==> src/rtl/exec_alu_unit_pkg.sv <==
// Shared definitions for the execute-stage ALU: control encodings, ALUOp
// codes, R-type funct constants and datapath widths.
package alu_pkg;

    localparam int unsigned DATA_W  = 32;
    localparam int unsigned CTRL_W  = 4;
    localparam int unsigned FUNCT_W = 6;
    localparam int unsigned OP_W    = 2;

    // ALU control encodings produced by the decoder
    typedef enum logic [CTRL_W-1:0] {
        ALU_AND = 4'b0000,
        ALU_OR  = 4'b0001,
        ALU_ADD = 4'b0010,
        ALU_SUB = 4'b0110,
        ALU_SLT = 4'b0111,
        ALU_NOR = 4'b1100
    } alu_ctrl_e;

    // Main-control ALUOp codes
    typedef enum logic [OP_W-1:0] {
        OP_LWSW  = 2'b00,
        OP_BEQ   = 2'b01,
        OP_RTYPE = 2'b10,
        OP_ORI   = 2'b11
    } alu_op_e;

    // R-type funct field values
    localparam logic [FUNCT_W-1:0] FUNCT_ADD = 6'b100000;
    localparam logic [FUNCT_W-1:0] FUNCT_SUB = 6'b100010;
    localparam logic [FUNCT_W-1:0] FUNCT_AND = 6'b100100;
    localparam logic [FUNCT_W-1:0] FUNCT_OR  = 6'b100101;
    localparam logic [FUNCT_W-1:0] FUNCT_NOR = 6'b100111;
    localparam logic [FUNCT_W-1:0] FUNCT_SLT = 6'b101010;

endpackage

==> src/rtl/exec_alu_unit_if.sv <==
// Operand/control bundle into the execute unit and registered results out.
//   master: drives valid_in, a, b, funct, alu_op, pc, offset; sees results
//   slave : the execute unit; drives result, zero, ovf, branch_target,
//           alu_ctrl, valid_out
interface exec_alu_unit_if #(
    parameter int unsigned WIDTH = 32
);
    import alu_pkg::*;

    logic                 valid_in;
    logic [WIDTH-1:0]     a;
    logic [WIDTH-1:0]     b;
    logic [FUNCT_W-1:0]   funct;
    logic [OP_W-1:0]      alu_op;
    logic [WIDTH-1:0]     pc;
    logic [WIDTH-1:0]     offset;

    logic [WIDTH-1:0]     result;
    logic                 zero;
    logic                 ovf;
    logic [WIDTH-1:0]     branch_target;
    logic [CTRL_W-1:0]    alu_ctrl;
    logic                 valid_out;

    modport master (
        output valid_in, a, b, funct, alu_op, pc, offset,
        input  result, zero, ovf, branch_target, alu_ctrl, valid_out
    );

    modport slave (
        input  valid_in, a, b, funct, alu_op, pc, offset,
        output result, zero, ovf, branch_target, alu_ctrl, valid_out
    );
endinterface

==> src/rtl/exec_alu_unit_decode.sv <==
// ALU-control decoder: main-control ALUOp plus R-type funct -> 4-bit ALU
// control. Purely combinational.
//   alu_op     in  ALUOp from main control
//   funct      in  instruction funct field
//   alu_ctrl_c out decoded ALU control
module alu_decode
    import alu_pkg::*;
(
    input  logic [OP_W-1:0]    alu_op,
    input  logic [FUNCT_W-1:0] funct,
    output logic [CTRL_W-1:0]  alu_ctrl_c
);

    always_comb begin
        alu_ctrl_c = ALU_ADD;
        case (alu_op)
            OP_LWSW: alu_ctrl_c = ALU_ADD;
            OP_BEQ:  alu_ctrl_c = ALU_SUB;
            OP_ORI:  alu_ctrl_c = ALU_OR;
            OP_RTYPE: begin
                case (funct)
                    FUNCT_ADD: alu_ctrl_c = ALU_ADD;
                    FUNCT_SUB: alu_ctrl_c = ALU_SUB;
                    FUNCT_AND: alu_ctrl_c = ALU_AND;
                    FUNCT_OR:  alu_ctrl_c = ALU_OR;
                    FUNCT_NOR: alu_ctrl_c = ALU_NOR;
                    FUNCT_SLT: alu_ctrl_c = ALU_SLT;
                    default:   alu_ctrl_c = ALU_ADD;
                endcase
            end
            default: alu_ctrl_c = ALU_ADD;
        endcase
    end

endmodule

==> src/rtl/exec_alu_unit.sv <==
// Registered execute stage: ALU-control decode, 32-bit ALU with zero and
// signed-overflow flags, and the branch-target adder, all captured in one
// output register stage with a valid bit.
//   clk   in  rising-edge clock
//   reset in  asynchronous active-high reset
//   bus   slave side of exec_alu_unit_if (operands in, registered results out)
module exec_alu_unit
    import alu_pkg::*;
#(
    parameter int unsigned WIDTH = DATA_W
) (
    input  logic            clk,
    input  logic            reset,
    exec_alu_unit_if.slave  bus
);

    localparam int unsigned MSB = WIDTH - 1;

    logic [CTRL_W-1:0] ctrl_c;
    logic [WIDTH-1:0]  sum_c;
    logic [WIDTH-1:0]  diff_c;
    logic [WIDTH-1:0]  target_c;
    logic [WIDTH-1:0]  result_c;
    logic              ovf_c;
    logic              slt_c;

    logic [WIDTH-1:0]  result_q;
    logic              zero_q;
    logic              ovf_q;
    logic [WIDTH-1:0]  target_q;
    logic [CTRL_W-1:0] ctrl_q;
    logic              valid_q;

    alu_decode u_decode (
        .alu_op     (bus.alu_op),
        .funct      (bus.funct),
        .alu_ctrl_c (ctrl_c)
    );

    assign sum_c    = bus.a + bus.b;
    assign diff_c   = bus.a - bus.b;
    assign target_c = bus.pc + bus.offset;
    // Direct signed compare, so SLT stays right when a - b overflows
    assign slt_c    = $signed(bus.a) < $signed(bus.b);

    // ALU function select and overflow flag
    always_comb begin
        result_c = '0;
        ovf_c    = 1'b0;
        case (ctrl_c)
            ALU_AND: result_c = bus.a & bus.b;
            ALU_OR:  result_c = bus.a | bus.b;
            ALU_NOR: result_c = ~(bus.a | bus.b);
            ALU_SLT: result_c = WIDTH'(slt_c);
            ALU_ADD: begin
                result_c = sum_c;
                ovf_c    = (bus.a[MSB] == bus.b[MSB]) && (sum_c[MSB] != bus.a[MSB]);
            end
            ALU_SUB: begin
                result_c = diff_c;
                ovf_c    = (bus.a[MSB] != bus.b[MSB]) && (diff_c[MSB] != bus.a[MSB]);
            end
            default: result_c = '0;
        endcase
    end

    // Output stage: valid follows every cycle, data loads only on valid_in
    always_ff @(posedge clk or posedge reset) begin
        if (reset) begin
            result_q <= '0;
            zero_q   <= 1'b1;
            ovf_q    <= 1'b0;
            target_q <= '0;
            ctrl_q   <= ALU_ADD;
            valid_q  <= 1'b0;
        end else begin
            valid_q <= bus.valid_in;
            if (bus.valid_in) begin
                result_q <= result_c;
                zero_q   <= ~|result_c;
                ovf_q    <= ovf_c;
                target_q <= target_c;
                ctrl_q   <= ctrl_c;
            end
        end
    end

    assign bus.result        = result_q;
    assign bus.zero          = zero_q;
    assign bus.ovf           = ovf_q;
    assign bus.branch_target = target_q;
    assign bus.alu_ctrl      = ctrl_q;
    assign bus.valid_out     = valid_q;

endmodule

==> src/flat_wrapper.sv <==
// flat-port wrapper written by rule: the top's interface ports become plain ports
module exec_alu_unit_flat import alu_pkg::*;
#(
    parameter int unsigned WIDTH = DATA_W
)
  (clk, reset, bus_valid_in, bus_a, bus_b, bus_funct, bus_alu_op, bus_pc, bus_offset, bus_result, bus_zero, bus_ovf, bus_branch_target, bus_alu_ctrl, bus_valid_out);
  exec_alu_unit_if #(.WIDTH(WIDTH)) bus_i ();
  input  logic clk;
  input  logic reset;
  input wire logic [$bits(bus_i.valid_in)-1:0] bus_valid_in;
  input wire logic [$bits(bus_i.a)-1:0] bus_a;
  input wire logic [$bits(bus_i.b)-1:0] bus_b;
  input wire logic [$bits(bus_i.funct)-1:0] bus_funct;
  input wire logic [$bits(bus_i.alu_op)-1:0] bus_alu_op;
  input wire logic [$bits(bus_i.pc)-1:0] bus_pc;
  input wire logic [$bits(bus_i.offset)-1:0] bus_offset;
  output wire logic [$bits(bus_i.result)-1:0] bus_result;
  output wire logic [$bits(bus_i.zero)-1:0] bus_zero;
  output wire logic [$bits(bus_i.ovf)-1:0] bus_ovf;
  output wire logic [$bits(bus_i.branch_target)-1:0] bus_branch_target;
  output wire logic [$bits(bus_i.alu_ctrl)-1:0] bus_alu_ctrl;
  output wire logic [$bits(bus_i.valid_out)-1:0] bus_valid_out;
  assign bus_i.valid_in = bus_valid_in;
  assign bus_i.a = bus_a;
  assign bus_i.b = bus_b;
  assign bus_i.funct = bus_funct;
  assign bus_i.alu_op = bus_alu_op;
  assign bus_i.pc = bus_pc;
  assign bus_i.offset = bus_offset;
  assign bus_result = bus_i.result;
  assign bus_zero = bus_i.zero;
  assign bus_ovf = bus_i.ovf;
  assign bus_branch_target = bus_i.branch_target;
  assign bus_alu_ctrl = bus_i.alu_ctrl;
  assign bus_valid_out = bus_i.valid_out;
  exec_alu_unit #(.WIDTH(WIDTH)) u_core (.clk(clk), .reset(reset), .bus(bus_i));
endmodule
==> config.mk <==
export PLATFORM = ihp-sg13g2
export DESIGN_NAME = exec_alu_unit_flat
export DESIGN_NICKNAME = d
export VERILOG_FILES = /design/src/rtl/exec_alu_unit_pkg.sv /design/src/rtl/exec_alu_unit_if.sv /design/src/rtl/exec_alu_unit_decode.sv /design/src/rtl/exec_alu_unit.sv /design/src/flat_wrapper.sv
export SDC_FILE = /design/constraint.sdc
export NUM_CORES = 1
export LEC_CHECK = 0
export CAP_MARGIN = 10
export CELL_PAD_IN_SITES_DETAIL_PLACEMENT = 1
export CELL_PAD_IN_SITES_GLOBAL_PLACEMENT = 2
export CORE_UTILIZATION = 39
export CTS_CLUSTER_SIZE = 4
export DETAILED_ROUTE_END_ITERATION = 10
export DONT_BUFFER_PORTS = 1
export PLACE_DENSITY_LB_ADDON = 0.1
export SYNTH_ARGS = -nofsm -noshare
export SYNTH_HDL_FRONTEND = slang
export SYNTH_SLANG_ARGS = --single-unit
==> constraint.sdc <==
create_clock -name clk -period 3.51 [get_ports clk]
set_clock_uncertainty 0.2 [all_clocks]
set_input_delay 0.702 -clock clk [delete_from_list [all_inputs] [get_ports clk]]
set_output_delay 0.702 -clock clk [all_outputs]
set_load 0.01 [all_outputs]
==> results of run 1 <==
## stage by stage
step           TNS [ns]  setup WS, ns  cell area (um2)  util (%)
2_1_floorplan         0         0.208            17300         -
3_3_place_gp     -0.265        -0.265            17400      39.9
3_5_place_dp     -0.317        -0.194            17400      39.9
4_1_cts               0         0.140            18200      41.8
5_1_grt               0        0.0122            18300      41.9
6_report              0         0.164            18300      41.9
## path summary, 6_finish.rpt
path / end / startpoint
max reg2reg: u_core.bus.branch_target[31] / u_core.bus.branch_target[31]
min reg2reg: u_core.bus.alu_ctrl[1] / u_core.bus.alu_ctrl[1]
min in group asynchronous: u_core.bus.branch_target[8] / reset
min: u_core.bus.alu_ctrl[1] / u_core.bus.alu_ctrl[1]
max: u_core.bus.zero / bus_a[0]
max in group asynchronous: u_core.bus.result[13] / reset
## area by class of cell
| type | count | area [um2] |
|---|---|---|
| Fill cell | 3360 | 25300 |
| Multi-Input combinational cell | 1197 | 12100 |
| Sequential cell | 71 | 3480 |
| Timing Repair Buffer | 195 | 1530 |
| Clock buffer | 17 | 749 |
| Inverter | 70 | 385 |
| Clock inverter | 9 | 49.0 |
## worst min-delay path, stage by stage (launching register included)
cell      delay [ns]
dfrbpq_1        0.18
nand2_1         0.04
o21ai_1         0.04
## sequential cells by signal, summed over array words and instances (netlist names)
signal	cells
u_core.bus.branch_target	32
u_core.bus.result	32
u_core.bus.alu_ctrl	4
u_core.bus.ovf	1
u_core.bus.valid_out	1
u_core.bus.zero	1
## layer usage
layer,GRT usage (%),wire (um)
Metal2,28.5,27700
Metal3,18.4,23800
Metal4,0.0792,1230
Metal5,0,0
## cell families (layout without fill, tap and decap cells)
| logic type | count (synthesis) | in the layout |
|---|---|---|
| mux | 28 | 28 |
| buf+inv | 191 | 291 |
| xor+xnor | 78 | 78 |
| simple gates | 671 | 671 |
| compound gates | 420 | 420 |
| flops | 71 | 71 |
## report_power, final
group / switching (mW) / internal, mW / total, mW
logic: 0.449 / 0.352 / 0.802
clock network: 0.332 / 0.690 / 1.02
registers: 0.113 / 1.26 / 1.37
## timing repair
item,4_1_cts,5_1_grt
endpoints found under the setup margin,0,1
resized for setup,0,6
setup buffers,0,2
## layout by cell type, fill, tap and decap left out, types with 3 or more instances in the layout
cell,Yosys,final
and4_1,6,6
and3_1,15,15
and2_1,37,37
buf_8,24,4
a21oi_1,146,146
a21o_1,36,36
buf_16,1,16
nor4_2,7,10
or3_1,11,11
or3_2,3,3
xnor2_1,63,63
a221oi_1,65,65
dfrbpq_1,71,71
nor3_1,53,50
o21ai_1,125,125
mux2_1,26,26
or4_1,5,5
nor4_1,28,25
xor2_1,15,15
nor3_2,1,4
a22oi_1,41,41
inv_1,68,77
nor2_1,163,163
buf_4,3,3
buf_2,13,24
nand3b_1,12,12
a21oi_2,5,5
or2_1,32,32
buf_1,80,165
nand3_1,46,46
nand4_1,30,30
nor2b_1,34,34
nand2b_1,44,44
nand2_1,137,137
==> impl_results.md, run 1 <==
* Number of global-route vias before repair at approximately 11,000
* Count of different cell masters after synthesis at 42
* Number of tapcells at 0
* Clock network latency to the later pin of the worst-skew pair at 0.30 ns
* Startpoint Class: input pin
* Routed length per placed instance at approximately 34 um
* First-pass GRT wire length at 80.3 mm
* Category of the most critical setup path: input pin to register
* Relative max-transition margin at 82.4%
* Layout cell share with drive strength beyond 1 at 5.26%
* Outcome: finished with violations
* Gpl congestion at 0.530
* Sum of buffers and inverters on the critical path at 2
* Initial drt markers at 678
* Hold Crit Depth at 2
* Synthesized flop and latch total at 71
* Top cells by area in the synthesized netlist: dfrbpq_1 (20%), a21oi_1 (7.7%), nor2_1 (6.9%)
* Synth-to-layout area growth at 5.96%
* Crit path max-delay family: simple AND/OR/NAND/NOR gates
* Instance count of the mapped netlist at 1,459
* Non-filler instance count after layout at 1,559
* Total Power at 3.20 mW
* Depth of the worst register-to-register path at 3
* RSZ-0062 raised after global routing: false
* Share of the synthesized area in compound gates (AO/OA/AOI/OAI) at between 20% and 30%
* Standard-cell rows at 55
* Stage delay of the slowest cell on the critical path at 0.26 ns
* Syn_nets at 1,598
* Number of endpoints with negative hold slack in the final report at 0
* Buffers added on ports at 0
* Die area at approximately 60,000 um2
* Number of levels the H-tree was split into at 4
* Mux share of post-synthesis cell area at 2.97%
* CTS tree: done
* Longest Clk Path Bufs at 2
* Area share of the largest cell type after synthesis at 20.2%
* Number of antenna violations at the first check in global routing at 0
* DR vias at 10,700
* Static leakage at 1500 nW
* WP data required at 3.49 ns
* Area of the mapped netlist at 17,300 um2
* Critical path capture point type: register
* Share of synthesized area occupied by flip-flops and latches at 20.2%
* Dominant combinational cell family by area after synthesis: simple AND/OR/NAND/NOR gates
* Maximum fanout count along the critical path at 10
* Cell chain of the critical path: a21o_1 > a221oi_1 > o21ai_1 > buf_1 > a21o_2 > nor2_1 > a221oi_1 > o21ai_1 > a22oi_1 > nor4_1 > nand4_1 > nor4_2 > buf_2 > nand4_1 > nor4_2 > and4_1 > a22oi_1
* Yosys warns at 1
* Pins over their fanout limit at 1
* Drt drc at 0
* Horizontal die dimension at 245 um
* Worst hold-check slack at 0.103 ns
* Final slew viol count at 0
* Cells after DPL at 1,531
* Cell chosen for the clock root: buf_8
* Maximum number of pins on one net before global-route repair at 105
* Mean number of vias per cell at a little under 7
* Top-level port count at 210
* Hold Path Class: register to register
* Stages on worst setup path at 17
* Post-Route WL at between 50 and 60 mm
* Count of max-cap constraint violations at 0
* Total clock buffers created by CTS at 17
* Worst-path cell with the longest stage delay: a221oi_1
* Initial Utilization at approximately 40%
* Tightest Pin Transition at 0.441 ns
* Minimum setup slack among reg-to-reg paths at 2.65 ns
* Most repeated cell in the gate-level netlist after synthesis: nor2_1
* Maximum resistive drop on vdd at 5.28 mV
* Overall Global Routing Usage at 11.5%
* Power density cells at 175 nW/um2
* Number of diodes added for antenna fixing at 0
* Arrival @ worst endpoint at 3.32 ns
* Final ANT Viol Nets at 0
* Number of nets at the end of the flow at 1,691
* Detailed placement HPWL at 43.3 mm
* Max Clk Rate at 299 MHz
* Flip-flop cell with the highest count after synthesis: dfrbpq_1
* Largest area contributor in the synthesized netlist: dfrbpq_1
* Final clock period utilization by the worst path at 95.3%
* Failing checks: max-fanout violations
* List of most frequent post-synthesis cells: nor2_1 (163), a21oi_1 (146), nand2_1 (137)
* Router iterations before antenna repair at 4
* Die span in y at 245 um
* CTS Sinks at 71
* Post-synthesis share of cell area spent on xor and xnor gates at 6.56%
* Residual overflow from global routing at 0
* Area of the placeable core at about 44,000 um2
* # setup viols final at 0
* Simple-gate area share of the yosys netlist at 34.7%
* Clock period minus worst slack at 3.35 ns
* Number of buffers added to fix hold violations after cts at 0
* Mapped Avg Cell Area at 11.8 um2
* Clock slew seen by the registers of the worst setup and hold paths at 0.03 ns
No activity file was read; power rests on OpenSTA's default activity.
==> inputs of run 2 (changes only) <==
--- a/config.mk
+++ b/config.mk
@@ -5,14 +5,13 @@
 export SDC_FILE = /design/constraint.sdc
 export NUM_CORES = 1
 export LEC_CHECK = 0
+export ABC_CLOCK_PERIOD_IN_PS = 3510
 export CAP_MARGIN = 10
-export CELL_PAD_IN_SITES_DETAIL_PLACEMENT = 1
-export CELL_PAD_IN_SITES_GLOBAL_PLACEMENT = 2
-export CORE_UTILIZATION = 39
+export CORE_UTILIZATION = 60
 export CTS_CLUSTER_SIZE = 4
 export DETAILED_ROUTE_END_ITERATION = 10
 export DONT_BUFFER_PORTS = 1
-export PLACE_DENSITY_LB_ADDON = 0.1
+export PLACE_DENSITY = 0.76
 export SYNTH_ARGS = -nofsm -noshare
 export SYNTH_HDL_FRONTEND = slang
 export SYNTH_SLANG_ARGS = --single-unit
==> run 2 against run 1 <==
The run still ends with max-fanout violations unresolved. Count of clock-buffer cells in the layout stayed put. Core utilization is 20 points higher. Non-clock buffer count is 92 lower. Wire length is 18% lower. Design area decreased by 4.5%. Clock power decreased by 5%. Sequential power barely moved. Critical path type unchanged. Largest power group unchanged.
==> impl_results.md, run 2 (synthesis results as in run 1) <==
* Layout cell share with drive strength beyond 1 at 3.68% (-1.6 points)
* Post-CTS Setup Bufs at 0 (unchanged)
* Critical path capture point type: register
* Number of buffers added to fix hold violations after cts at 0 (unchanged)
* Number of diodes added for antenna fixing at 0 (unchanged)
* Buffers added on ports at 0 (unchanged)
* Stage delay of the slowest cell on the critical path at 0.24 ns (-0.02 ns)
* Router iterations before antenna repair at 5 (+1)
* Cell chosen for the clock root: buf_8
* Post-Route WL at 43.3 mm (-18%)
* Number of endpoints with negative hold slack in the final report at 0 (unchanged)
* Residual overflow from global routing at 0 (unchanged)
* Startpoint Class: input pin
* Pins over their fanout limit at 1 (unchanged)
* Clock network latency to the later pin of the worst-skew pair at 0.29 ns (about the same)
* Number of tapcells at 0 (unchanged)
* Overall Global Routing Usage at 13.4% (+2.0 points)
* Minimum setup slack among reg-to-reg paths at 2.68 ns (+0.03 ns)
* Maximum resistive drop on vdd at 2.90 mV (-45%)
* Final ANT Viol Nets at 0 (unchanged)
* WP data required at 3.47 ns (-0.02 ns)
* Max Clk Rate at 300 MHz (+0.47%)
* Fill cell instance count of the final layout at 1,579 (-53%)
* Total Power at 3.08 mW (-3.5%)
* Total clock buffers created by CTS at 17 (unchanged)
* Most used cells in the layout excluding fill and tap cells: nor2_1 (163), a21oi_1 (146), nand2_1 (137)
* Area of the placeable core at 28,100 um2 (-36%)
* Initial drt markers at 960 (+42%)
* Horizontal die dimension at 205 um (-17%)
* Design Area, Final at 17,500 um2 (-4.5%)
* Cell chain of the critical path: nor2b_1 > nand3_1 > a21oi_1 > nor2_1 > buf_2 > a21oi_1 > a22oi_1 > nor3_1 > nand4_1 > nor4_1 > nand4_1 > nor4_1 > nand4_1 > nor4_2 > and4_1 > a22oi_1
* CP dominant cell by count: nand4_1
* Die span in y at 205 um (-17%)
* Static leakage at 739 nW (-51%)
* Die area at 41,900 um2 (-30%)
* Clock period minus worst slack at 3.33 ns (-0.0156 ns)
* Failing checks: max-fanout violations
* DR vias at 10,800 (+0.056%)
* Standard-cell rows at 44 (-20%)
* # setup viols final at 0 (unchanged)
* Number of levels the H-tree was split into at 4 (unchanged)
* Maximum number of pins on one net before global-route repair at 105 (unchanged)
* Relative max-transition margin at 78.8% (-3.6 points)
* Number of nets at the end of the flow at 1,599 (-5.4%)
* Number of global-route vias before repair at 9,769 (-13%)
* Top-level port count at 210 (unchanged)
* Outcome: finished with violations
* Gpl congestion at 0.539 (+1.8%)
* Cells resized by post-CTS repair at 0 (unchanged)
* Final slew viol count at 0 (unchanged)
* Routed length per placed instance at 29.5 um (-13%)
* Category of the most critical setup path: input pin to register
* Tightest Pin Transition at 0.531 ns (+0.0898 ns)
* DP Area at 16,700 um2 (-4.3%)
* Final Util at 62.1% (+20 points)
* Count of max-cap constraint violations at 0 (unchanged)
* Commonest non-fill, non-tap cell in the layout: nor2_1
* Clock slew seen by the registers of the worst setup and hold paths at 0.03 ns (about the same)
* CTS tree: done
* Mean number of vias per cell at 7.33 (+6.3%)
* Longest Clk Path Bufs at 2 (unchanged)
* Detailed placement HPWL at 35.5 mm (-18%)
* RSZ-0062 raised after global routing: false
* Drt drc at 0 (unchanged)
* Number of antenna violations at the first check in global routing at 0 (unchanged)
* Maximum fanout count along the critical path at 8 (-2)
* CTS Sinks at 71 (unchanged)
* Hold Path Class: register to register
* Arrival @ worst endpoint at 3.29 ns (-0.03 ns)
* Power density cells at 177 nW/um2 (+1.0%)
* Final clock period utilization by the worst path at 94.9% (-0.44 points)
* Worst-path cell with the longest stage delay: nor4_1
* First-pass GRT wire length at 66.2 mm (-18%)
* Initial Utilization at 61.4% (+22 points)
* Synth-to-layout area growth at 1.20%
==> run 2: changes by cell type in the layout (fill, tap and decap cells not counted), sizes merged <==
| cell | change |
|---|---|
| buf | -92 |
==> run 2: metrics by stage <==
step / instances / setup WS (ns) / TNS (ns) / hold WS, ns
after floorplan: 1459 / 0.208 / 0 / 0.0679
after global placement: 1441 / -0.0212 / -0.0212 / 0.0827
after detailed placement: 1441 / -0.0306 / -0.0306 / 0.0846
after CTS: 1467 / 0.272 / 0 / 0.0938
after global routing: 1467 / 0.0314 / 0 / 0.116
final: 1467 / 0.180 / 0 / 0.0935
==> run 2: final timing paths <==
kind | end | depth (start not counted) | start
min | u_core.bus.alu_ctrl[1] | 2 | u_core.bus.alu_ctrl[1]
min in group asynchronous | u_core.bus.branch_target[19] | 1 | reset
min reg2reg | u_core.bus.alu_ctrl[1] | 2 | u_core.bus.alu_ctrl[1]
max in group asynchronous | u_core.bus.result[26] | 4 | reset
max | u_core.bus.zero | 16 | bus_funct[5]
max reg2reg | u_core.bus.branch_target[31] | 3 | u_core.bus.branch_target[31]
==> run 2: final cells by class <==
class | count | area, um2 | area share (%)
clock buffers | 17 | 749 | 4.29
clock inverters | 9 | 49.0 | 0.281
inverters | 70 | 385 | 2.20
multi-input cells | 1197 | 12000 | 68.9
flip-flops and latches | 71 | 3480 | 19.9
repair buffers | 103 | 762 | 4.36
==> run 2: routing by layer <==
layer,wire (um),vias to the layer above,track usage (%),part of all wire [%]
Metal1,-,5216,-,-
Metal2,20900,4976,33.7,48
Metal3,19300,555,21.0,45
Metal4,3040,4,0.393,7.0
Metal5,24,-,0,0.055
==> run 2: power by group <==
| part | internal [mW] | switching, mW |
|---|---|---|
| combinational | 0.318 | 0.416 |
| clock | 0.688 | 0.281 |
| sequential | 1.26 | 0.120 |
| total | 2.27 | 0.817 |
==> run 2: worst max-delay path, delay by kind of cell <==
family,cells,cell delay (ns)
AOI/OAI and AO/OA,4,0.45
and+or+nand+nor,11,1.98
buffers and inverters,1,0.16
